**src/rtl/pea_command_scheduler_if.sv**
```systemverilog
// pea_command_scheduler_if: FIFO status/handshake and datapath control bundle for the PEA scheduler
//   master (scheduler): reads command_in, FIFO populations/free space and dp_done;
//                       drives command_rd_en, status_wr_en, status_out, dp_start and dp_mode/a/b/n.
//   slave (FIFOs + datapath): the opposite directions.
interface pea_command_scheduler_if #(
  parameter int word_size = 16,
  parameter int buffer_size = 1024
);
  localparam int aw = $clog2(buffer_size);
  logic [word_size-1:0] command_in;
  logic [aw-1:0] command_pop;
  logic [aw-1:0] data_pop;
  logic [aw-1:0] result_free_space;
  logic [aw-1:0] status_free_space;
  logic command_rd_en;
  logic status_wr_en;
  logic [2*word_size-1:0] status_out;
  logic dp_start;
  logic [1:0] dp_mode;
  logic [2:0] dp_a;
  logic [4:0] dp_b;
  logic [3:0] dp_n;
  logic dp_done;
  modport master (
    input command_in, command_pop, data_pop, result_free_space, status_free_space, dp_done,
    output command_rd_en, status_wr_en, status_out, dp_start, dp_mode, dp_a, dp_b, dp_n
  );
  modport slave (
    output command_in, command_pop, data_pop, result_free_space, status_free_space, dp_done,
    input command_rd_en, status_wr_en, status_out, dp_start, dp_mode, dp_a, dp_b, dp_n
  );
endinterface

```
**src/rtl/pea_command_scheduler.sv**
```systemverilog
// pea_command_scheduler: PEA firing controller that decodes commands, gates them on FIFO resources and sequences the datapath
//   clk  : rising-edge clock
//   rst  : asynchronous active-low reset
//   bus  : master side of pea_command_scheduler_if (command/status FIFOs, populations, datapath start/done)
module pea_command_scheduler #(
  parameter int word_size = 16,
  parameter int buffer_size = 1024
) (
  input logic clk,
  input logic rst,
  pea_command_scheduler_if.master bus
);
  localparam int aw = $clog2(buffer_size);
  typedef enum logic [2:0] {IDLE, FETCH, DECODE, ERROR, WAIT_RES, START, BUSY, STATUS} state_t;
  state_t state, next;
  logic [15:0] cmd;
  logic [7:0] code;
  logic [7:0] valid;
  logic [7:0][3:0] n_tab;
  logic [7:0] op_in, op, dec_code;
  logic [2:0] a_in, a;
  logic [4:0] b_in, b;
  logic st_ok, res_ok, active;
  assign op_in = bus.command_in[15:8];
  assign a_in = bus.command_in[7:5];
  assign b_in = bus.command_in[4:0];
  assign op = cmd[15:8];
  assign a = cmd[7:5];
  assign b = cmd[4:0];
  assign st_ok = bus.status_free_space != '0;
  // Error priority: opcode, STP degree, unset vector, empty batch
  always_comb begin
    dec_code = (op_in == 8'h00 || op_in > 8'h04) ? 8'h01 :
               (op_in == 8'h01 && b_in > 5'd10) ? 8'h02 :
               ((op_in == 8'h02 || op_in == 8'h03) && !valid[a_in]) ? 8'h03 :
               (op_in == 8'h03 && b_in == 5'd0) ? 8'h04 : 8'h00;
  end
  // STP consumes the b+1 coefficients, EVB consumes and produces b words
  always_comb begin
    res_ok = op == 8'h01 ? (bus.data_pop >= aw'(b) + aw'(1)) && st_ok :
             op == 8'h02 ? (bus.data_pop != '0) && (bus.result_free_space != '0) && st_ok :
             (bus.data_pop >= aw'(b)) && (bus.result_free_space >= aw'(b)) && st_ok;
  end
  always_ff @(posedge clk or negedge rst) begin
    if (!rst) state <= IDLE;
    else state <= next;
  end
  always_comb begin
    next = state;
    case (state)
      IDLE: next = bus.command_pop != '0 ? FETCH : IDLE;
      FETCH: next = DECODE;
      DECODE: next = dec_code != 8'h00 ? ERROR : op_in == 8'h04 ? STATUS : WAIT_RES;
      ERROR: next = STATUS;
      WAIT_RES: next = res_ok ? START : WAIT_RES;
      START: next = BUSY;
      BUSY: next = bus.dp_done ? STATUS : BUSY;
      STATUS: next = st_ok ? IDLE : STATUS;
      default: next = IDLE;
    endcase
  end
  // FIFO read data appears the cycle after rd_en, so the token is captured in DECODE
  always_ff @(posedge clk or negedge rst) begin
    if (!rst) begin
      cmd <= '0;
      code <= '0;
      valid <= '0;
      n_tab <= '0;
    end else if (state == DECODE) begin
      cmd <= bus.command_in[15:0];
      code <= dec_code;
      if (dec_code == 8'h00 && op_in == 8'h04) begin
        valid <= '0;
        n_tab <= '0;
      end
    end else if (state == BUSY && bus.dp_done) begin
      code <= 8'h00;
      if (op == 8'h01) begin
        valid[a] <= 1'b1;
        n_tab[a] <= b[3:0];
      end
    end
  end
  always_comb begin
    active = state == START || state == BUSY;
    bus.command_rd_en = state == FETCH;
    bus.dp_start = state == START;
    bus.status_wr_en = state == STATUS && st_ok;
    bus.dp_mode = active ? op[1:0] : 2'd0;
    bus.dp_a = active ? a : 3'd0;
    bus.dp_b = active ? b : 5'd0;
    bus.dp_n = active ? n_tab[a] : 4'd0;
  end
  assign bus.status_out = {{(word_size-16){1'b0}}, cmd, {(word_size-8){1'b0}}, code};
endmodule

```
**src/flat_wrapper.sv**
```systemverilog
// flat-port wrapper written by rule: the top's interface ports become plain ports
module pea_command_scheduler_flat 
#(
  parameter int word_size = 16,
  parameter int buffer_size = 1024
)
  (clk, rst, bus_command_in, bus_command_pop, bus_data_pop, bus_result_free_space, bus_status_free_space, bus_dp_done, bus_command_rd_en, bus_status_wr_en, bus_status_out, bus_dp_start, bus_dp_mode, bus_dp_a, bus_dp_b, bus_dp_n);
  pea_command_scheduler_if #(.word_size(word_size), .buffer_size(buffer_size)) bus_i ();
  input logic clk;
  input logic rst;
  input wire logic [$bits(bus_i.command_in)-1:0] bus_command_in;
  input wire logic [$bits(bus_i.command_pop)-1:0] bus_command_pop;
  input wire logic [$bits(bus_i.data_pop)-1:0] bus_data_pop;
  input wire logic [$bits(bus_i.result_free_space)-1:0] bus_result_free_space;
  input wire logic [$bits(bus_i.status_free_space)-1:0] bus_status_free_space;
  input wire logic [$bits(bus_i.dp_done)-1:0] bus_dp_done;
  output wire logic [$bits(bus_i.command_rd_en)-1:0] bus_command_rd_en;
  output wire logic [$bits(bus_i.status_wr_en)-1:0] bus_status_wr_en;
  output wire logic [$bits(bus_i.status_out)-1:0] bus_status_out;
  output wire logic [$bits(bus_i.dp_start)-1:0] bus_dp_start;
  output wire logic [$bits(bus_i.dp_mode)-1:0] bus_dp_mode;
  output wire logic [$bits(bus_i.dp_a)-1:0] bus_dp_a;
  output wire logic [$bits(bus_i.dp_b)-1:0] bus_dp_b;
  output wire logic [$bits(bus_i.dp_n)-1:0] bus_dp_n;
  assign bus_i.command_in = bus_command_in;
  assign bus_i.command_pop = bus_command_pop;
  assign bus_i.data_pop = bus_data_pop;
  assign bus_i.result_free_space = bus_result_free_space;
  assign bus_i.status_free_space = bus_status_free_space;
  assign bus_i.dp_done = bus_dp_done;
  assign bus_command_rd_en = bus_i.command_rd_en;
  assign bus_status_wr_en = bus_i.status_wr_en;
  assign bus_status_out = bus_i.status_out;
  assign bus_dp_start = bus_i.dp_start;
  assign bus_dp_mode = bus_i.dp_mode;
  assign bus_dp_a = bus_i.dp_a;
  assign bus_dp_b = bus_i.dp_b;
  assign bus_dp_n = bus_i.dp_n;
  pea_command_scheduler #(.word_size(word_size), .buffer_size(buffer_size)) u_core (.clk(clk), .rst(rst), .bus(bus_i));
endmodule
```
**config.mk**
```make
export PLATFORM = asap7
export DESIGN_NAME = pea_command_scheduler_flat
export DESIGN_NICKNAME = d
export VERILOG_FILES = /design/src/rtl/pea_command_scheduler_if.sv /design/src/rtl/pea_command_scheduler.sv /design/src/flat_wrapper.sv
export SDC_FILE = /design/constraint.sdc
export NUM_CORES = 1
export LEC_CHECK = 0
export BUFFER_PORTS_ARGS = -buffer_cell BUFx2_ASAP7_75t_R
export CAP_MARGIN = 15
export CORE_MARGIN = 2
export CORE_UTILIZATION = 45
export CORNER = TC
export DETAILED_ROUTE_END_ITERATION = 7
export PLACE_DENSITY_LB_ADDON = 0.15
export SYNTH_ARGS = -nofsm -noshare
export SYNTH_HDL_FRONTEND = slang
export SYNTH_SLANG_ARGS = --single-unit
export TNS_END_PERCENT = 10
```
**constraint.sdc**
```tcl
# times in ps, capacitances in fF
create_clock -name clk -period 290 [get_ports clk]
set_clock_uncertainty 15 [all_clocks]
set_input_delay 43.5 -clock clk [delete_from_list [all_inputs] [get_ports clk]]
set_output_delay 43.5 -clock clk [all_outputs]
set_load 10 [all_outputs]
```
==> impl_results.md, run 1 <==
* Outcome: complete, but fails checks
* Failing checks: negative setup slack
* Leakage at approximately 64 nW
* Initial core utilization at 0.4680
* Min Clock Period, post-route at approximately 360 ps
* H-tree depth at 3
* PwrDens at between 20,000 and 25,000 nW/um^2
* Synth Flop Type: DFFASRHQNx1
* DR WL/cell at ~2.1 um
* Die width at roughly 15 um
* Critical path arrival at approximately 300 ps
* Seq/Total Area, Yosys at 0.4200
* Number of setup violations in the final report at 49
* Worst slew pin tran at around 85 ps
* CTS clk-pin slew, worst paths at roughly 23 ps
* Total Wirelength at 1473 um
* Post-route setup slack at -67.40 ps
* Post-DP Area at roughly 70 sq um
* Antenna-violating nets left at 0
* Vias post-DR at between 4,000 and 5,000
* Clk Latency, worst-skew pair at ~63 ps
* Register bit total from synthesis at slightly above 60
* Clock tree buffer depth at 2
* IO buf count at between 90 and 100
* Worst EP required at roughly 230 ps
* Root Driver: BUFx4
* Post-synth ARST share at 1.000
* Hold WC Path Type: in -> reg
* Synth area leader: DFFASRHQNx1
* Inserted Diodes at 0
* Die Y at around 15 um
* DRC at 0
* GRT busiest layer: M2
* Max Cap Viol at 0
* Power, Total at about 1.7 mW
* Compound-gate portion of the synthesized area at 0.2337
* Post-synthesis adder-cell area fraction at 0.004690
* Hpwl dp at between 1000 and 1500 um
* Peak VDD IR at roughly 0.012 V
* CTS tree: built
* Mapped Area at between 50 and 60 sq um
* Number of global-route vias before repair at ~4,200
* CP Max Fanout at 6
* DR pass1 iterations at 3
* Die area at approximately 230 sq um
* Layout Nets at approximately 670
* Slew Limit Fails at 0
* Commonest non-fill, non-tap cell in the layout: BUFx2
* Routability cong. at between 0.5 and 0.6
* Slew Limit Headroom at 0.7331
* Post-synthesis simple-gate area fraction at 0.2460
* Synth Warn # at 1
* Synth top area share at 0.4200
* CTS Sinks at 62
* Tot GR Track Use at 0.07701
* Synth area leaders: DFFASRHQNx1, AO21x1, NOR2x1, OAI22x1, BUFx2
* Share of layout cells above drive strength 1 at 0.4029
* Worst setup EP type: output pin
* Fin. Hold Viols at 0
* TritonCTS Buffers at 9
* Largest family of logic cells by synthesized area: simple AND/OR/NAND/NOR gates
* Detailed Route Iter0 Violations at 80
* GR Util M4 at 0.02632
* Core footprint at 119.6 sq um
* Post-synthesis xor/xnor area fraction at 0.008598
* GRT overflow at 0
* Fin crit share at 1.232
* Unrepaired setup endpoints after global routing: yes
* First-pass GRT wire length at approximately 2300 um
* Rows at 40
* Most frequent cells in the layout: BUFx2, DFFASRHQNx1, TIEHIx1
* Area Overhead vs Synth at 33.85%
* Critical path class: reg -> out
* Via density at roughly 6.7
* CP Launch Type: register
* Post-Syn Instances at slightly above 400
* Fmax at 2.798 GHz
* Syn_area_per_cell at about 0.14 sq um
* Number of I/O pins at between 100 and 150
* GR Util M3 at 0.1415
* M2 Use GR at 0.1805
* Post-synth cell types at 46
* Design Area, Final at 74.90 sq um
* Largest net degree at the start of global routing at 43
==> worst paths after layout <==
check | startpoint | end | slack [ps] | cells after the start
min reg2reg | u_core.code[2] | u_core.code[2] | 53 | 2
min in group asynchronous | rst | u_core.n_tab[11] | 16 | 4
min | bus_command_in[4] | u_core.cmd[4] | 4 | 3
max reg2reg | u_core.cmd[12] | u_core.n_tab[16] | -14 | 6
max | u_core.cmd[7] | bus_dp_n[1] | -67 | 6
max in group asynchronous | rst | u_core.n_tab[4] | 209 | 4
==> layer usage <==
layer	wire length (um)	vias to the layer above
M1	-	1752
M2	558	2542
M3	667	343
M4	167	70
M5	78	0
M6	0	0
M7	0	-
==> synth_stat cells, types with 2 or more instances <==
cell type    instances
AO21x1              58
INVx1               43
OA211x2              6
NOR2x1              50
OR2x2                2
XOR2x2               2
AO221x1              3
OR5x1                4
AND2x4               4
OAI22x1             17
AO22x1               3
AOI211x1             2
BUFx3                2
AND3x1              18
AND2x2              18
AO21x2               5
OR4x1               15
OR3x1               17
AOI21x1              2
OA22x2               3
OAI21x1              2
DFFASRHQNx1         62
AND4x1               6
NAND2x1              8
BUFx2               26
OA21x2              13
MAJx2                2
==> critical path, stage by stage (launching register included) <==
cell,delay (ps)
DFFASRHQNx1,72
BUFx3,29
OR3x2,48
OAI22x1,20
OR4x1,22
AND2x4,22
BUFx12f,19
==> stage by stage <==
step / utilization / hold WS (ps) / cells / worst slack [ps] / TNS [ps]
2_1_floorplan: - / 7.337 / 485 / -8.494 / -202.4
3_3_place_gp: 0.5832 / 45.73 / 669 / -26.90 / -788.1
3_5_place_dp: 0.5832 / 45.92 / 669 / -25.51 / -863.8
4_1_cts: 0.6179 / 1.006 / 693 / -68.04 / -994.6
5_1_grt: 0.6265 / 2.311 / 698 / -77.15 / -1433
6_report: 0.6265 / 3.883 / 698 / -67.40 / -1067
==> report_power, final <==
group          internal (mW)  switching (mW)
clock network         0.0675           0.105
registers              0.327          0.0614
logic                  0.498           0.650
==> cell families (layout without fill, tap and decap cells) <==
group / after synthesis / in the layout
AOI/OAI and AO/OA: 119 / 119
xor gates and xnor gates: 3 / 3
buffers and inverters: 77 / 210
DFF: 62 / 62
and+or+nand+nor: 147 / 147
adders and majority gates: 2 / 2
other: 2 / 75
==> sequential cells by signal, summed over array words and instances, names as in the netlist <==
register and cells:
u_core.code 3, u_core.valid 8, u_core.state 3, u_core.cmd 16
u_core.n_tab 32
==> layout make-up <==
| class | instances | area (sq um) |
|---|---|---|
| Tap cell | 80 | 2.333 |
| Clock inverter | 7 | 0.5978 |
| Fill cell | 646 | 44.66 |
| Inverter | 45 | 2.172 |
| Clock buffer | 9 | 0.9185 |
| Sequential cell | 62 | 23.50 |
| Tie cell | 75 | 3.281 |
| Timing Repair Buffer | 149 | 13.79 |
| Multi-Input combinational cell | 271 | 28.30 |
==> repair_timing <==
item,4_1_cts,5_1_grt
gates resized for setup,69,7
setup buffers,1,0
setup endpoints to repair,49,50
hold buffers,7,5
pin swaps,15,8
hold endpoints to repair,25,9
No activity file was read; power rests on OpenSTA's default activity.
==> inputs of run 2 (changes only) <==
==> constraint.sdc (replaced) <==
# times in ps, capacitances in fF
create_clock -name clk -period 290 [get_ports clk]
set_clock_uncertainty 15 [all_clocks]
set_input_delay 72.5 -clock clk [delete_from_list [all_inputs] [get_ports clk]]
set_output_delay 72.5 -clock clk [all_outputs]
set_load 10 [all_outputs]
==> impl_results.md, run 2 (same netlist as run 1, synthesis figures left out) <==
* # fillers at between 600 and 700
* DR WL/cell at around 2.1 um
* Fmax at roughly 2.6 GHz
* Outcome: complete, but fails checks
* Die area at around 230 sq um
* Initial core utilization at 0.4680
* Inserted Diodes at 0
* Multi-input logic area at between 20 and 30 sq um
* Rows at 40
* DR pass1 iterations at 4
* Slew Limit Headroom at 0.7156
* Worst setup EP type: output pin
* GRT overflow at 0
* Leakage at roughly 67 nW
* Critical path arrival at between 200 and 300 ps
* Clk Latency, worst-skew pair at around 63 ps
* R2R Path Start: u_core.state[1]
* Post-route setup slack at -92.63 ps
* Peak VDD IR at 0.01258 V
* Commonest non-fill, non-tap cell in the layout: BUFx2
* Max reg flops at 32
* CTS Sinks at between 60 and 70
* CP Max Fanout at 6
* Core footprint at 119.6 sq um
* First-pass GRT wire length at 2333 um
* Root Driver: BUFx4
* Area Overhead vs Synth at 36.79%
* Hpwl dp at roughly 1200 um
* Register Area at roughly 24 sq um
* Number of I/O pins at roughly 110
* Min Clock Period, post-route at ~380 ps
* Setup WS pre-CTS at -51.67 ps
* Slew Limit Fails at 0
* Worst slew pin tran at roughly 91 ps
* Number of setup violations in the final report at 52
* Largest net degree at the start of global routing at 63
* CTS clk-pin slew, worst paths at around 22 ps
* Fin. Hold Viols at 0
* DRC at 0
* Total Wirelength at about 1500 um
* Share of layout cells above drive strength 1 at 0.4094
* Number of global-route vias before repair at between 4,000 and 5,000
* Vias post-DR at around 4,700
* Worst Reg2Reg Path Length in Cells at 9
* Max Cap Viol at 0
* CTS tree: built
* Critical Path Source: u_core.cmd[7]
* Antenna-violating nets left at 0
* Unrepaired setup endpoints after global routing: yes
* # hold bufs at CTS at 0
* Worst hold margin at roughly 8.4 ps
* Most frequent cells in the layout: BUFx2, DFFASRHQNx1, TIEHIx1
* Die Y at 15.15 um
* Die width at around 15 um
* Tot GR Track Use at 0.07929
* Hold WC Path Type: in -> async
* Worst EP required at roughly 200 ps
* CP Launch Type: register
* TritonCTS Buffers at 9
* Top Registers: u_core.n_tab x32, u_core.cmd x16, u_core.valid x8
* Clock tree buffer depth at 2
* PwrDens at approximately 23,000 nW/um^2
* Biggest register: u_core.n_tab
* Layout Nets at about 670
* Detailed Route Iter0 Violations at 87
* Failing checks: negative setup slack
* Routability cong. at approximately 0.57
* IO buf count at 94
* Via density at between 6 and 7
* H-tree depth at 3
* Post-Route Setup TNS at -2051 ps
* Critical path class: reg -> out
* Fin crit share at 1.319
-- run 2: changes by cell type in the layout (fill, tap and decap cells not counted), sizes merged --
cell  change
BUF       +3
INV       -3
-- run 2: power by group --
part / total (mW) / switching, mW / internal (mW)
sequential: 0.390 / 0.0626 / 0.327
combinational: 1.21 / 0.663 / 0.549
clock: 0.196 / 0.0972 / 0.0993
total: 1.80 / 0.823 / 0.976
-- run 2: path summary, 6_finish.rpt --
path / to / slack [ps]
worst max register to register: u_core.n_tab[5] / -34
max in group asynchronous: u_core.cmd[15] / 212
min in group clk: u_core.cmd[0] / 17
worst min-delay path: u_core.n_tab[5] / 8
worst min register to register: u_core.code[2] / 52
worst max-delay path: bus_dp_n[2] / -93
-- run 2: what timing repair did --
| action | 4_1_cts | 5_1_grt |
|---|---|---|
| setup buffers | 7 | 1 |
| pin swaps | 21 | 6 |
| resized for setup | 101 | 21 |
| hold endpoints to repair | 0 | 0 |
| endpoints found under the setup margin | 64 | 69 |
-- run 2: layout make-up --
type	count	share of cell area
sequential	62	0.3070
clock buffer	12	0.01924
inverter	45	0.02971
tap	80	0.03048
clock inverter	4	0.004381
tie	75	0.04286
multi-input combinational	271	0.3680
timing repair buffer	149	0.1983
-- run 2: worst max-delay path: stages (launching register included) --
cell and delay, ps:
DFFASRHQNx1 70, BUFx3 29, OR3x2 48, OAI22x1 19, OR4x1 23, AND2x4 21
BUFx12f 19
-- run 2: metal layers --
layer | wire, um | GRT usage | vias to the layer above
M4 | 179 | 0.02905 | 64
M6 | 0 | 0 | 0
M1 | - | - | 1752
M7 | 0 | 0 | -
M3 | 670 | 0.1437 | 342
M2 | 576 | 0.1876 | 2565
M5 | 73 | 0.03005 | 0
-- run 2: metrics by stage --
stage                     total power [mW]  cell area (sq um)  utilization  instances
final                                1.798              76.55       0.6402        698
after global routing                 1.853              76.55       0.6402        698
after CTS                            1.758              75.54       0.6318        697
after detailed placement             1.404              70.29       0.5879        674
after global placement               1.399              70.29       0.5879        674
after floorplan                      1.172              59.73            -        485
==> inputs of run 3 (changes only) <==
Settings changed: SKIP_LAST_GASP set to 1.
==> impl_results.md, run 3 (same netlist as run 1, synthesis figures left out) <==
* Hold WC Path Type: in -> async
* Post-route setup slack at -93.97 ps
* # hold bufs at CTS at 0
* Critical path class: reg -> out
* Area Overhead vs Synth at 33.17%
* Clk Latency, worst-skew pair at between 60 and 70 ps
* H-tree depth at 3
* Min Clock Period, post-route at 384.0 ps
* CTS tree: built
* Die area at 229.6 sq um
* CP Max Fanout at 6
* CP Launch Type: register
* Rows at 40
* Die width at between 15 and 20 um
* Initial core utilization at 0.4680
* Unrepaired setup endpoints after global routing: yes
* Vias post-DR at 4,722
* # fillers at 663
* Fin crit share at 1.324
* Cell Count Post-Placement at 674
* TritonCTS Buffers at 9
* Worst slew pin tran at 95.21 ps
* Number of I/O pins at between 100 and 150
* Register Area at 23.50 sq um
* Share of layout cells above drive strength 1 at 0.3977
* Die Y at about 15 um
* Largest net degree at the start of global routing at 63
* DR WL/cell at approximately 2.1 um
* Via density at approximately 6.7
* Hpwl dp at around 1200 um
* Multi-input logic area at about 28 sq um
* PwrDens at about 23,000 nW/um^2
* Antenna-violating nets left at 0
* CTS Sinks at 62
* Clock tree buffer depth at 2
* Commonest non-fill, non-tap cell in the layout: BUFx2
* Fin. Hold Viols at 0
* IO buf count at 94
* Tot GR Track Use at 0.07902
* Max Cap Viol at 0
* Routability cong. at ~0.57
* Critical path arrival at between 200 and 300 ps
* Number of setup violations in the final report at 69
* Root Driver: BUFx4
* Number of global-route vias before repair at 4,293
* GRT overflow at 0
* Total Wirelength at 1503 um
* DR pass1 iterations at 5
* Slew Limit Headroom at 0.7025
* First-pass GRT wire length at about 2300 um
* Most frequent cells in the layout: BUFx2, DFFASRHQNx1, TIEHIx1
* CTS clk-pin slew, worst paths at about 22 ps
* Detailed Route Iter0 Violations at 88
* Worst setup EP type: output pin
* Max reg flops at 32
* Failing checks: negative setup slack
* Layout Nets at between 600 and 700
* Peak VDD IR at 0.01419 V
* Final core occ at 0.6233
* Slew Limit Fails at 0
* Biggest register: u_core.n_tab
* Finished Layout Cells at 701
* Core footprint at approximately 120 sq um
* Inserted Diodes at 0
* Worst EP required at approximately 200 ps
* Fmax at approximately 2.6 GHz
* Leakage at 62.65 nW
* DRC at 0
* Top Registers: u_core.n_tab x32, u_core.cmd x16, u_core.valid x8
* Outcome: complete, but fails checks
* Post-Route Setup TNS at -2716 ps
run 3: cell types whose count changed in the layout (fill, tap and decap cells not counted), moves of 3 or more:
cell,before,now
BUFx12f,8,3
BUFx2,67,85
BUFx3,44,51
BUFx4f,3,0
BUFx6f,26,12
INVx1,32,38
INVx2,7,2
run 3: area by class of cell:
cell class | instances | share of cell area
tie cells | 75 | 0.04402
multi-input cells | 271 | 0.3762
flip-flops and latches | 62 | 0.3154
clock buffers | 12 | 0.01976
repair buffers | 152 | 0.1798
well taps | 80 | 0.03131
clock inverters | 4 | 0.004500
inverters | 45 | 0.02896
run 3: worst max-delay path, cell delays in order (launching register included):
cell,delay [ps]
DFFASRHQNx1,71
BUFx3,29
OR3x2,48
OAI22x1,20
OR4x1,23
AND2x4,19
BUFx6f,21
run 3: path summary, 6_finish.rpt:
path / start / to / slack, ps / cells after the start
setup / recovery: u_core.cmd[6] / bus_dp_n[0] / -94 / 6
hold reg to reg: u_core.code[2] / u_core.code[2] / 52 / 2
max in group asynchronous: rst / u_core.cmd[11] / 211 / 2
setup reg to reg: u_core.state[1] / u_core.n_tab[14] / -43 / 9
hold / removal: rst / u_core.n_tab[5] / 8 / 2
min in group clk: bus_command_in[0] / u_core.cmd[0] / 17 / 2
run 3: what timing repair did:
item	CTS	global route
setup buffers	7	4
pin swaps	9	8
cloned	0	0
gates resized for setup	29	20
setup endpoints to repair	64	70
run 3: routing by layer:
metal | vias to the layer above | wire length (um) | track usage
M4 | 63 | 176 | 0.02837
M3 | 325 | 669 | 0.1409
M7 | - | 0 | 0
M6 | 0 | 0 | 0
M1 | 1758 | - | -
M2 | 2576 | 585 | 0.1904
M5 | 0 | 72 | 0.02987
run 3: metrics by stage:
| stage | total power, mW | setup WS [ps] | instance area [sq um] | hold WS [ps] |
|---|---|---|---|---|
| detailed placement | 1.404 | -51.67 | 70.29 | 52.97 |
| floorplan | 1.172 | -34.83 | 59.73 | 36.34 |
| global route | 1.758 | -103.1 | 74.52 | 6.348 |
| finish | 1.706 | -93.97 | 74.52 | 8.001 |
| global placement | 1.399 | -49.93 | 70.29 | 53.56 |
| CTS | 1.666 | -93.50 | 73.44 | 9.571 |
run 3: power breakdown:
part | leakage, nW | switching, mW | internal, mW
clock | 2.24 | 0.0973 | 0.0993
combinational | 48.4 | 0.649 | 0.473
sequential | 12.0 | 0.0597 | 0.327
total | 62.6 | 0.806 | 0.899
